### src/rtl/data_mem_arbiter.sv
// Two-master arbiter for the single-port data memory: CPU port C has priority,
// port D is force-granted after MAX_WAIT held-off cycles. Responses are one cycle after grant.
module data_mem_arbiter #(
   parameter int unsigned DATA_WIDTH = 32,
   parameter int unsigned ADDR_WIDTH = 32,
   parameter int unsigned MAX_WAIT   = 4
) (
   input  logic                  clk,
   input  logic                  rst_n,
   input  logic                  c_req,
   input  logic                  c_we,
   input  logic [2:0]            c_funct3,
   input  logic [ADDR_WIDTH-1:0] c_addr,
   input  logic [DATA_WIDTH-1:0] c_wdata,
   output logic                  c_gnt,
   output logic                  c_rvalid,
   output logic [DATA_WIDTH-1:0] c_rdata,
   output logic                  c_err,
   input  logic                  d_req,
   input  logic                  d_we,
   input  logic [2:0]            d_funct3,
   input  logic [ADDR_WIDTH-1:0] d_addr,
   input  logic [DATA_WIDTH-1:0] d_wdata,
   output logic                  d_gnt,
   output logic                  d_rvalid,
   output logic [DATA_WIDTH-1:0] d_rdata,
   output logic                  d_err,
   output logic                  mem_wr_en,
   output logic [2:0]            mem_funct3,
   output logic [ADDR_WIDTH-1:0] mem_addr,
   output logic [DATA_WIDTH-1:0] mem_wr_data,
   input  logic [DATA_WIDTH-1:0] mem_rd_data
);

   localparam int unsigned CNT_W = 4;
   localparam logic [CNT_W-1:0] WAIT_MAX = CNT_W'(MAX_WAIT);

   logic [CNT_W-1:0] wait_cnt;
   logic             force_d;
   logic             c_legal;
   logic             d_legal;

   // Legal funct3 for the access direction, with natural alignment for halfword/word
   function automatic logic is_legal(input logic we, input logic [2:0] f3, input logic [1:0] a);
      logic ok;
      ok = 1'b0;
      case (f3)
         3'b000:  ok = 1'b1;
         3'b001:  ok = !a[0];
         3'b010:  ok = (a == 2'b00);
         3'b100:  ok = !we;
         3'b101:  ok = !we && !a[0];
         default: ok = 1'b0;
      endcase
      return ok;
   endfunction

   assign c_legal = is_legal(c_we, c_funct3, c_addr[1:0]);
   assign d_legal = is_legal(d_we, d_funct3, d_addr[1:0]);

   assign force_d = d_req && (wait_cnt == WAIT_MAX);
   assign c_gnt   = c_req && !force_d;
   assign d_gnt   = d_req && (!c_req || force_d);

   // Winner's request drives the memory; idle bus parks on a harmless word read of 0
   always_comb begin
      mem_wr_en   = 1'b0;
      mem_funct3  = 3'b010;
      mem_addr    = '0;
      mem_wr_data = '0;
      if (c_gnt) begin
         mem_wr_en   = c_we && c_legal;
         mem_funct3  = c_funct3;
         mem_addr    = c_addr;
         mem_wr_data = c_wdata;
      end else if (d_gnt) begin
         mem_wr_en   = d_we && d_legal;
         mem_funct3  = d_funct3;
         mem_addr    = d_addr;
         mem_wr_data = d_wdata;
      end
   end

   // Starvation counter for port D
   always_ff @(posedge clk or negedge rst_n) begin
      if (!rst_n) begin
         wait_cnt <= '0;
      end else if (!d_req || d_gnt) begin
         wait_cnt <= '0;
      end else if (wait_cnt != WAIT_MAX) begin
         wait_cnt <= wait_cnt + CNT_W'(1);
      end
   end

   // Port C response
   always_ff @(posedge clk or negedge rst_n) begin
      if (!rst_n) begin
         c_rvalid <= 1'b0;
         c_err    <= 1'b0;
         c_rdata  <= '0;
      end else begin
         c_rvalid <= c_gnt;
         if (c_gnt) begin
            c_err   <= !c_legal;
            c_rdata <= (!c_we && c_legal) ? mem_rd_data : '0;
         end
      end
   end

   // Port D response
   always_ff @(posedge clk or negedge rst_n) begin
      if (!rst_n) begin
         d_rvalid <= 1'b0;
         d_err    <= 1'b0;
         d_rdata  <= '0;
      end else begin
         d_rvalid <= d_gnt;
         if (d_gnt) begin
            d_err   <= !d_legal;
            d_rdata <= (!d_we && d_legal) ? mem_rd_data : '0;
         end
      end
   end

endmodule

### config.mk
export PLATFORM = ihp-sg13g2
export DESIGN_NAME = data_mem_arbiter
export DESIGN_NICKNAME = d
export VERILOG_FILES = /design/src/rtl/data_mem_arbiter.sv
export SDC_FILE = /design/constraint.sdc
export NUM_CORES = 1
export LEC_CHECK = 0
export ABC_AREA = 1
export BUFFER_PORTS_ARGS = -buffer_cell sg13g2_buf_2
export CORE_MARGIN = 30
export CORE_UTILIZATION = 40
export CTS_CLUSTER_SIZE = 8
export DETAILED_ROUTE_END_ITERATION = 12
export GPL_TIMING_DRIVEN = 0
export PLACE_DENSITY = 0.77
export SYNTH_ARGS = -nofsm -noshare
export SYNTH_HDL_FRONTEND = slang
export SYNTH_SLANG_ARGS = --single-unit
### constraint.sdc
create_clock -name clk -period 0.8 [get_ports clk]
set_input_delay 0.12 -clock clk [delete_from_list [all_inputs] [get_ports clk]]
set_output_delay 0.12 -clock clk [all_outputs]
set_load 0.005 [all_outputs]
==> metrics.md, run 1 <==
| Metric | Value |
|---|---|
| Root buffer cell | `buf_8` |
| # diodes | `0` |
| R2R Path End | `c_rdata[10]` |
| WS Path Type | `flip-flop to output port` |
| Worst vdd ir | `49.2 mV` |
| H-Tree Depth | `4` |
| Top_reg_cell synth | `dfrbpq_1` |
| CTS tree | `done` |
| RSZ-0062 raised after global routing | `true` |
| Initial antenna violation count | `0` |
| Hold Crit Class | `input port to flip-flop` |
| Buf/Inv on CP | `8` |
| Die height | `~200 um` |
| Wire length of the first global-routing pass | `47200 um` |
| GRT Total Usage | `11.2%` |
| Mapped Cells | `about 580` |
| Skew final | `6.52 ps` |
| Post-synth top area cell | `dfrbpq_1` |
| Routed wire length | `34000 um` |
| Top delay family on crit path | `buffers and inverters` |
| IO Count | `310` |
| Row count | `36` |
| R2r setup slk | `-430 ps` |
| CTS Sinks | `72` |
| # Taps | `0` |
| Clk slew on worst S/H paths | `30 ps` |
| CP dominant cell by count | `buf_16` |
| Core ar. | `18900 um^2` |
| Fin nets | `1187` |
| Tmin final | `about 1500 ps` |
| Status | `complete, but fails checks` |
| DR vias/cell | `between 5 and 6` |
| CP max stage delay | `between 150 and 200 ps` |
| PwrDens | `between 800 and 900 nW/um^2` |
| Dpl hpwl | `27100 um` |
| CP Depth | `12` |
| CP Cell Sequence | `inv_2 > nor2_2 > nand2_2 > a21oi_2 > buf_8 > inv_8 > buf_16 > buf_16 > buf_16 > buf_16 > o21ai_1 > buf_2` |
| Crit path capture type | `output port` |
| Distinct cells, synth | `23` |
| Largest net degree at the start of global routing | `17` |
| Final hold viol count | `0` |
| Synth Register Bits | `72` |
| Post-route DRC | `0` |
| Reg2reg path depth | `14` |
| DIE AREA | `39900 um^2` |
| Register area share after synthesis | `~45%` |
| Total number of vias | `5374` |
| Total power | `0.0118 W` |
| Most frequent cell after synthesis | `nand2_1` |
| Hold path cells | `3` |
| Startpoint Class | `flip-flop` |
| Routed WL per cell | `between 30 and 40 um` |
| GRT overflow | `0` |
| Final worst slack | `-683 ps` |
| CTS max path bufs | `2` |
| Worst slew margin | `89.5%` |
| Top cell type's share of synthesized area | `45.1%` |
| CP max FO | `8` |
| Yosys warns | `1` |
| FMAX | `0.674 GHz` |
| Data required time of the worst path | `680 ps` |
| IO Port Bufs | `roughly 310` |
| Worst setup endpoint | `mem_wr_data[2]` |
| Initial core utilization | `between 40% and 50%` |
| Place WS | `-829 ps` |
| Vias in the first global route | `5642` |
| Synth Net Count | `748` |
| Failing checks | `max-fanout violations, negative setup slack` |
| Max-fanout violation count | `1` |
| Die X | `200 um` |
| Reg-to-reg startpoint | `wait_cnt[2]` |
| Mapped Area | `7810 um^2` |
| Synth top cells by count | `201 x nand2_1, 72 x dfrbpq_1, 70 x inv_1` |
| Critical path origin | `wait_cnt[2]` |
| Clock Latency Late Sink | `around 300 ps` |
| Max-cap viol count | `0` |
| Post-placement cell count | `936` |
| Synth-to-Final Area Change | `82.1%` |
| Post-Layout Cell Count | `1028` |
| Tcrit/Tclk final | `185%` |
| Drt initial violations | `~400` |
| Share of cells above drive strength 1 | `44.7%` |
| Post-DRT Antenna Nets | `0` |
| Final Slew Violations | `0` |
| Gpl congestion | `0.692` |
| First drt pass iteration count | `4` |
| Least-Margin Pin Slew | `about 260 ps` |
| Worst path slowest cell | `dfrbpq_2` |
| Synthesized area per cell | `~14 um^2` |
| Final setup vio count | `142` |
| Worst EP arrival | `1360 ps` |
| Num CTS Buffers | `17` |
| Most area-consuming cells after synthesis | `dfrbpq_1 45%, nand2_1 19%, nand3_1 7.8%` |
| Lkg Pwr | `roughly 460 nW` |
==> worst reg2reg max path: stages, from the launching register on <==
cell      delay, ps
dfrbpq_2        180
inv_2            30
nor2_2           30
nand2_2          40
buf_1            70
nor2_2           30
nor2b_2          90
buf_8           100
buf_1            80
buf_8            80
buf_8            70
buf_8            70
buf_16           70
nand3_1         100
nand2_1          70
==> cells by family after synthesis <==
group | share of synthesized area (%)
compound gates | 8.64
buf+inv | 13.8
simple gates | 32.3
flops | 45.1
xor+xnor | 0.186
==> report_power, final <==
group	switching, W	internal (W)	total, W
clock network	0.00137	0.00312	0.00448
logic	0.000881	0.00121	0.00209
registers	0.0000731	0.00512	0.00519
==> per-layer routing <==
metal   wire (um)  track usage [%]
Metal3      18000             20.8
Metal5          0                0
Metal4        673            0.134
Metal2      15300             24.3
==> how the worst min path moves through the flow <==
stage / startpoint / endpoint / slack [ps]
after floorplan: rst_n / c_err / 220
after global placement: wait_cnt[0] / wait_cnt[0] / 250
after detailed placement: wait_cnt[0] / wait_cnt[0] / 250
after CTS: mem_rd_data[23] / d_rdata[23] / 0.1
after global routing: mem_rd_data[0] / d_rdata[0] / 0.5
final: mem_rd_data[30] / d_rdata[30] / 8
==> what timing repair did <==
| action | 4_1_cts | 5_1_grt |
|---|---|---|
| pin swaps | 28 | 35 |
| gates resized for setup | 174 | 31 |
| setup buffers | 47 | 7 |
| hold endpoints to repair | 20 | 2 |
| hold buffers | 20 | 2 |
| setup endpoints to repair | 142 | 142 |
| gates cloned | 0 | 0 |
==> cell usage in the layout, fill, tap and decap left out, drive strengths merged <==
cell / instances
buf: 462
nand2: 203
inv: 81
dfrbpq: 72
o21ai: 67
nand3: 67
nor2b: 33
dlygate4sd3: 22
nor2: 11
a21oi: 5
nor3: 2
a22oi: 1
xnor2: 1
nand4: 1
==> layout make-up <==
class | instances | area, um^2
Fill cell | 810 | 4720
Sequential cell | 72 | 3530
Multi-Input combinational cell | 391 | 3330
Timing Repair Buffer | 421 | 5030
Clock inverter | 8 | 43.5
Buffer | 39 | 1060
Clock buffer | 24 | 800
Inverter | 73 | 425
==> state kept, by name, indices dropped and copies added (netlist names) <==
signal,count
c_rvalid,1
c_err,1
d_err,1
c_rdata,32
d_rvalid,1
d_rdata,32
wait_cnt,4
==> through the flow <==
stage / hold WS, ps / area (um^2) / setup TNS (ps) / util [%]
2_1_floorplan: 217 / 7890 / -5190 / -
3_3_place_gp: 248 / 10700 / -56400 / 56.4
3_5_place_dp: 253 / 11100 / -83590 / 58.4
4_1_cts: 0.139 / 13900 / -71960 / 73.6
5_1_grt: 0.457 / 14200 / -79830 / 75.1
6_report: 8.29 / 14200 / -68250 / 75.1
Power figures use the tool's default switching activity.
==> run 2, diff against run 1 <==
Settings changed: CTS_BUF_LIST from default to sg13g2_buf_4 sg13g2_buf_8, HOLD_SLACK_MARGIN from default to 0.02, SKIP_CTS_REPAIR_TIMING from default to 1.
==> run 2 against run 1 <==
The flow still finishes with violations (max-fanout violations, negative setup slack). Sequential power barely moved. Combinational power fell by 15%. Wire length fell by 7.0%. Global-route usage fell by 0.94 points. Critical path depth rose by 1. Flip-flop and latch count did not move. Worst setup slack improved by 35 ps. Non-clock buffer count fell by 44. First-iteration DRC count fell by 28%. Critical path type unchanged. Largest power group unchanged.
==> metrics.md, run 2 (synthesis gave the netlist of run 1 again) <==
| Metric | Value |
|---|---|
| Status | `complete, but fails checks (unchanged)` |
| Failing checks | `max-fanout violations, negative setup slack (unchanged)` |
| PwrDens | `773 nW/um^2 (was 827 nW/um^2)` |
| CTS Sinks | `72 (unchanged)` |
| Post-route DRC | `0 (unchanged)` |
| RSZ-0062 raised after global routing | `true (unchanged)` |
| Wire length of the first global-routing pass | `43200 um (was 47200 um)` |
| Final non-filler cell area | `12500 um^2 (was 14200 um^2)` |
| DIE AREA | `39900 um^2 (unchanged)` |
| Row count | `36 (unchanged)` |
| Most frequent cells in the layout | `310 x buf_2, 199 x nand2_1, 85 x inv_1, 69 x dfrbpq_1 (was 310 x buf_2, 171 x nand2_1, 78 x inv_1, 68 x dfrbpq_1)` |
| Least-Margin Pin Slew | `238 ps (was 263 ps)` |
| Initial core utilization | `41.3% (unchanged)` |
| Synth-to-Final Area Change | `60.1% (was 82.1%)` |
| Initial antenna violation count | `0 (unchanged)` |
| Routed WL per cell | `32.1 um (was 33.1 um)` |
| Worst slew margin | `90.5% (was 89.5%)` |
| Drt initial violations | `289 (was 404)` |
| CTS tree | `done (unchanged)` |
| Gpl congestion | `0.692 (unchanged)` |
| Fin nets | `1143 (was 1187)` |
| Die height | `200 um (unchanged)` |
| Num CTS Buffers | `17 (unchanged)` |
| Commonest non-fill, non-tap cell in the layout | `buf_2 (unchanged)` |
| Largest net degree at the start of global routing | `17 (unchanged)` |
| Root buffer cell | `buf_8 (unchanged)` |
| Final hold slack | `67.2 ps (was 8.29 ps)` |
| Fin util | `66.0% (was 75.1%)` |
| Max-fanout violation count | `1 (unchanged)` |
| WS Path Type | `flip-flop to output port (unchanged)` |
| Vias in the first global route | `5302 (was 5642)` |
| Max-cap viol count | `0 (unchanged)` |
| Wl on Metal2 | `13500 um (was 15300 um)` |
| CP max FO | `6 (was 8)` |
| CP dominant cell by count | `buf_8 (was buf_16)` |
| CP max stage delay | `180 ps (was 190 ps)` |
| Clock Latency Late Sink | `220 ps (was 300 ps)` |
| Core ar. | `18900 um^2 (unchanged)` |
| # diodes | `0 (unchanged)` |
| Final setup vio count | `142 (unchanged)` |
| Hold Crit Class | `input port to flip-flop (unchanged)` |
| Dpl hpwl | `27100 um (unchanged)` |
| # Taps | `0 (unchanged)` |
| Crit path capture type | `output port (unchanged)` |
| GRT Total Usage | `10.3% (was 11.2%)` |
| Post-DRT Antenna Nets | `0 (unchanged)` |
| Share of cells above drive strength 1 | `42.0% (was 44.7%)` |
| Startpoint Class | `flip-flop (unchanged)` |
| First drt pass iteration count | `4 (unchanged)` |
| IO Count | `310 (unchanged)` |
| Total number of vias | `5052 (was 5374)` |
| Hold path cells | `3 (unchanged)` |
| Metal4 routed WL | `470 um (was 673 um)` |
| Worst path slowest cell | `dfrbpq_2 (unchanged)` |
| Final worst slack | `-648 ps (was -683 ps)` |
| Lkg Pwr | `516 nW (was 460 nW)` |
| Clk slew on worst S/H paths | `30 ps (about the same)` |
| Tmin final | `1450 ps (was 1480 ps)` |
| CP Cell Sequence | `inv_2 > nor2_2 > nand2_2 > a21oi_2 > buf_8 > buf_1 > buf_8 > buf_8 > buf_8 > buf_16 > nand2_1 > o21ai_1 > buf_2 (was inv_2 > nor2_2 > nand2_2 > a21oi_2 > buf_8 > inv_8 > buf_16 > buf_16 > buf_16 > buf_16 > o21ai_1 > buf_2)` |
| Data required time of the worst path | `680 ps (about the same)` |
| Final Slew Violations | `0 (unchanged)` |
| Final hold viol count | `0 (unchanged)` |
| FMAX | `0.691 GHz (was 0.674 GHz)` |
| DR vias/cell | `5.13 (was 5.23)` |
| IO Port Bufs | `308 (unchanged)` |
| Skew final | `3.95 ps (was 6.52 ps)` |
| Worst vdd ir | `15.4 mV (was 49.2 mV)` |
| Worst EP arrival | `1330 ps (was 1360 ps)` |
| Routed wire length | `31600 um (was 34000 um)` |
| GRT overflow | `0 (unchanged)` |
| Die X | `200 um (unchanged)` |
| H-Tree Depth | `4 (unchanged)` |
| Tcrit/Tclk final | `181% (was 185%)` |
| Top Registers | `c_rdata x32, d_rdata x32, wait_cnt x4 (unchanged)` |
| Cell Area, Placed | `11100 um^2 (unchanged)` |
| Metal3 Wirelength | `17600 um (was 18000 um)` |
| Fillers | `961 (was 810)` |
| Place WS | `-829 ps (unchanged)` |
| Reg2reg path depth | `13 (was 14)` |
| CTS max path bufs | `2 (unchanged)` |
-- run 2: changes by cell type in the layout (fill, tap and decap cells not counted), moves of 3 or more --
cell / before / now
nand2_1: 171 / 199
buf_1: 52 / 37
inv_1: 78 / 85
nor2_1: 5 / 9
buf_16: 48 / 16
buf_4: 7 / 22
nand2_2: 32 / 4
dlygate4sd3_1: 22 / 0
buf_8: 45 / 48
nor2_2: 6 / 2
-- run 2: path summary, 6_finish.rpt --
path | slack [ps] | start | end
setup / recovery | -650 | wait_cnt[2] | mem_funct3[0]
hold / removal | 70 | mem_rd_data[7] | d_rdata[7]
max in group asynchronous | 70 | rst_n | c_rdata[12]
setup reg to reg | -410 | wait_cnt[2] | d_rdata[9]
min in group asynchronous | 240 | rst_n | d_rdata[17]
hold reg to reg | 290 | c_rdata[1] | c_rdata[1]
-- run 2: cell type report --
| class | count | area, um^2 | share of cell area (%) |
|---|---|---|---|
| buffer | 38 | 816 | 6.53 |
| clock buffer | 17 | 401 | 3.21 |
| clock inverter | 15 | 81.6 | 0.653 |
| inverter | 73 | 417 | 3.34 |
| multi-input combinational | 391 | 3220 | 25.7 |
| sequential | 72 | 3530 | 28.2 |
| timing repair buffer | 378 | 4040 | 32.3 |
-- run 2: per-layer routing --
layer   vias up  global-route usage, %  share of wire, %
Metal5        -                      0                 0
Metal4        0                      0               1.5
Metal3       87                   20.3                56
Metal2     2304                   20.8                43
Metal1     2661                      -                 -
-- run 2: stage by stage --
stage               total power, W  setup TNS (ps)  std cells
floorplan                  0.00580           -5190        576
global placement           0.00666          -56400        884
detailed placement         0.00675          -83590        936
CTS                        0.00946          -99130        968
global route               0.00999          -69630        984
finish                     0.00967          -58210        984
-- run 2: where the power goes --
group          internal [W]  switching [W]
sequential          0.00511      0.0000626
clock               0.00160        0.00111
combinational      0.000974       0.000802
total               0.00769        0.00198
-- run 2: critical path, delay by kind of cell (launching register included) --
kind | cells | cell delay, ps
AND/OR/NAND/NOR | 3 | 160
buffers and inverters | 8 | 600
AO/OA/AOI/OAI | 2 | 150
flip-flops | 1 | 180
==> run 3, diff against run 2 <==
Settings changed: CTS_BUF_LIST sg13g2_buf_4 sg13g2_buf_8 to sg13g2_buf_2 sg13g2_buf_4 sg13g2_buf_8, SLEW_MARGIN from default to 30.
==> run 3 against run 2 <==
Final cell count down 0.20%. Clock-buffer cell count up 7. First-iteration DRC count grew 3.8%. The run still ends with max-fanout violations, negative setup slack unresolved. Clock skew up 0.92 ps. Critical path depth fell by 1. Critical endpoint is now mem_wr_data[1]. Sequential power is essentially flat. Combinational power is essentially flat. Global-route usage barely moved. Worst setup slack improved by 16 ps. Via count decreased by 0.40%. Highest routed layer unchanged. Power rose by 1.2%.
==> metrics.md, run 3 (synthesis gave the netlist of run 1 again) <==
| Metric | Value |
|---|---|
| Final hold viol count | `0 (unchanged)` |
| Dpl hpwl | `27100 um (unchanged)` |
| First drt pass iteration count | `4 (unchanged)` |
| Vias in the first global route | `5281 (was 5302)` |
| Clock Latency Late Sink | `230 ps (was 220 ps)` |
| Wire length of the first global-routing pass | `43100 um (was 43200 um)` |
| DIE AREA | `39900 um^2 (unchanged)` |
| GRT overflow | `0 (unchanged)` |
| Status | `complete, but fails checks (unchanged)` |
| HP Start | `mem_rd_data[13] (was mem_rd_data[7])` |
| Root buffer cell | `buf_8 (unchanged)` |
| Synth-to-Final Area Change | `59.2% (was 60.1%)` |
| Final setup vio count | `142 (unchanged)` |
| Failing checks | `max-fanout violations, negative setup slack (unchanged)` |
| Post-DRT Antenna Nets | `0 (unchanged)` |
| Routed WL per cell | `32.2 um (was 32.1 um)` |
| Total power | `0.00979 W (was 0.00967 W)` |
| Reg-to-reg startpoint | `wait_cnt[2] (unchanged)` |
| Max-fanout violation count | `1 (unchanged)` |
| Die X | `200 um (unchanged)` |
| Worst EP arrival | `1310 ps (was 1330 ps)` |
| H-Tree Depth | `4 (unchanged)` |
| # diodes | `0 (unchanged)` |
| Crit path capture type | `output port (unchanged)` |
| Worst vdd ir | `12.7 mV (was 15.4 mV)` |
| Row count | `36 (unchanged)` |
| Fin nets | `1141 (was 1143)` |
| Hold path cells | `3 (unchanged)` |
| PwrDens | `787 nW/um^2 (was 773 nW/um^2)` |
| CTS Sinks | `72 (unchanged)` |
| Routed wire length | `31700 um (was 31600 um)` |
| Skew final | `4.88 ps (was 3.95 ps)` |
| Metal2 Use GR | `20.6% (was 20.8%)` |
| Grt Metal3 use | `20.3% (about the same)` |
| Final worst slack | `-632 ps (was -648 ps)` |
| CTS max path bufs | `2 (unchanged)` |
| Initial antenna violation count | `0 (unchanged)` |
| RSZ-0062 raised after global routing | `true (unchanged)` |
| Top Registers | `c_rdata x32, d_rdata x32, wait_cnt x4 (unchanged)` |
| Startpoint Class | `flip-flop (unchanged)` |
| Die height | `200 um (unchanged)` |
| Gpl congestion | `0.692 (unchanged)` |
| Hold Crit Class | `input port to flip-flop (unchanged)` |
| Share of cells above drive strength 1 | `42.5% (was 42.0%)` |
| CTS tree | `done (unchanged)` |
| # Taps | `0 (unchanged)` |
| Commonest non-fill, non-tap cell in the layout | `buf_2 (unchanged)` |
| IO Port Bufs | `308 (unchanged)` |
| Reg2reg path depth | `11 (was 13)` |
| Data required time of the worst path | `680 ps (about the same)` |
| Clk slew on worst S/H paths | `30 ps (about the same)` |
| Initial core utilization | `41.3% (unchanged)` |
| Final Slew Violations | `0 (unchanged)` |
| FMAX | `0.698 GHz (was 0.691 GHz)` |
| Worst slew margin | `90.6% (was 90.5%)` |
| Setup total negative slack | `-56610 ps (was -58210 ps)` |
| Most frequent cells in the layout | `316 x buf_2, 200 x nand2_1, 78 x inv_1, 69 x dfrbpq_1 (was 310 x buf_2, 199 x nand2_1, 85 x inv_1, 69 x dfrbpq_1)` |
| R2r setup slk | `-330 ps (was -410 ps)` |
| Max-cap viol count | `0 (unchanged)` |
| Fin util | `65.7% (was 66.0%)` |
| Tmin final | `1430 ps (was 1450 ps)` |
| Tcrit/Tclk final | `179% (was 181%)` |
| Drt initial violations | `300 (was 289)` |
| Core ar. | `18900 um^2 (unchanged)` |
| Worst hold endpoint | `d_rdata[13] (was d_rdata[7])` |
| CP max FO | `8 (was 6)` |
| Total number of vias | `5032 (was 5052)` |
| Least-Margin Pin Slew | `236 ps (was 238 ps)` |
| DR vias/cell | `5.12 (was 5.13)` |
| Final non-filler cell area | `12400 um^2 (was 12500 um^2)` |
| Cell Area, Placed | `11100 um^2 (unchanged)` |
| R2R Path End | `d_rdata[12] (was d_rdata[9])` |
| GRT Total Usage | `10.3% (about the same)` |
| WS Path Type | `flip-flop to output port (unchanged)` |
| Largest net degree at the start of global routing | `17 (unchanged)` |
| Num CTS Buffers | `17 (unchanged)` |
| Lkg Pwr | `519 nW (was 516 nW)` |
| Post-route DRC | `0 (unchanged)` |
| GRT Metal4 Usage | `0% (unchanged)` |
| Grt peak-use layer | `Metal2 (unchanged)` |
| IO Count | `310 (unchanged)` |
## run 3: cell count changes in the layout (fill, tap and decap cells not counted), moves of 3 or more
cell / change
buf_16: -4
inv_1: -7
buf_2: +6
buf_8: +6
buf_4: -3
## run 3: metrics by stage
stage	hold WS (ps)	cells	setup WS, ps
global placement	248	884	-465
global route	48.5	982	-746
finish	65.8	982	-632
CTS	52.5	968	-1090
floorplan	217	576	-65.5
detailed placement	253	936	-829
## run 3: final cells by class
| cell class | instances | area, um^2 |
|---|---|---|
| Sequential cell | 72 | 3530 |
| Buffer | 39 | 856 |
| Timing Repair Buffer | 375 | 3910 |
| Clock inverter | 8 | 43.5 |
| Multi-Input combinational cell | 391 | 3220 |
| Inverter | 73 | 417 |
| Clock buffer | 24 | 464 |
| Fill cell | 967 | 6500 |
## run 3: layer usage
| layer | wire (um) | part of all wire [%] |
|---|---|---|
| Metal4 | 449 | 1.4 |
| Metal2 | 13500 | 43 |
| Metal3 | 17700 | 56 |
| Metal5 | 0 | 0 |
## run 3: critical path, cell delays in order, from the launching register on
cell	delay, ps
dfrbpq_2	180
inv_2	30
nor2_2	50
nand2_2	60
a21oi_2	90
buf_8	100
inv_8	30
buf_16	70
buf_16	80
buf_16	80
buf_16	70
o21ai_1	120
buf_2	120
## run 3: report_power, final
group / switching (W) / internal (W)
Clock: 0.00111 / 0.00174
Combinational: 0.000795 / 0.000957
Sequential: 0.0000641 / 0.00511
Total: 0.00197 / 0.00781
## run 3: worst max-delay path by stage
stage | startpoint | to | slack [ps] | depth (start not counted)
finish | wait_cnt[2] | mem_wr_data[1] | -630 | 12
floorplan | wait_cnt[1] | mem_addr[11] | -70 | 8
global placement | rst_n | d_err | -460 | 1
detailed placement | wait_cnt[0] | mem_wr_data[24] | -830 | 12
CTS | wait_cnt[0] | mem_wr_data[24] | -1090 | 12
global route | wait_cnt[0] | mem_wr_data[23] | -750 | 11
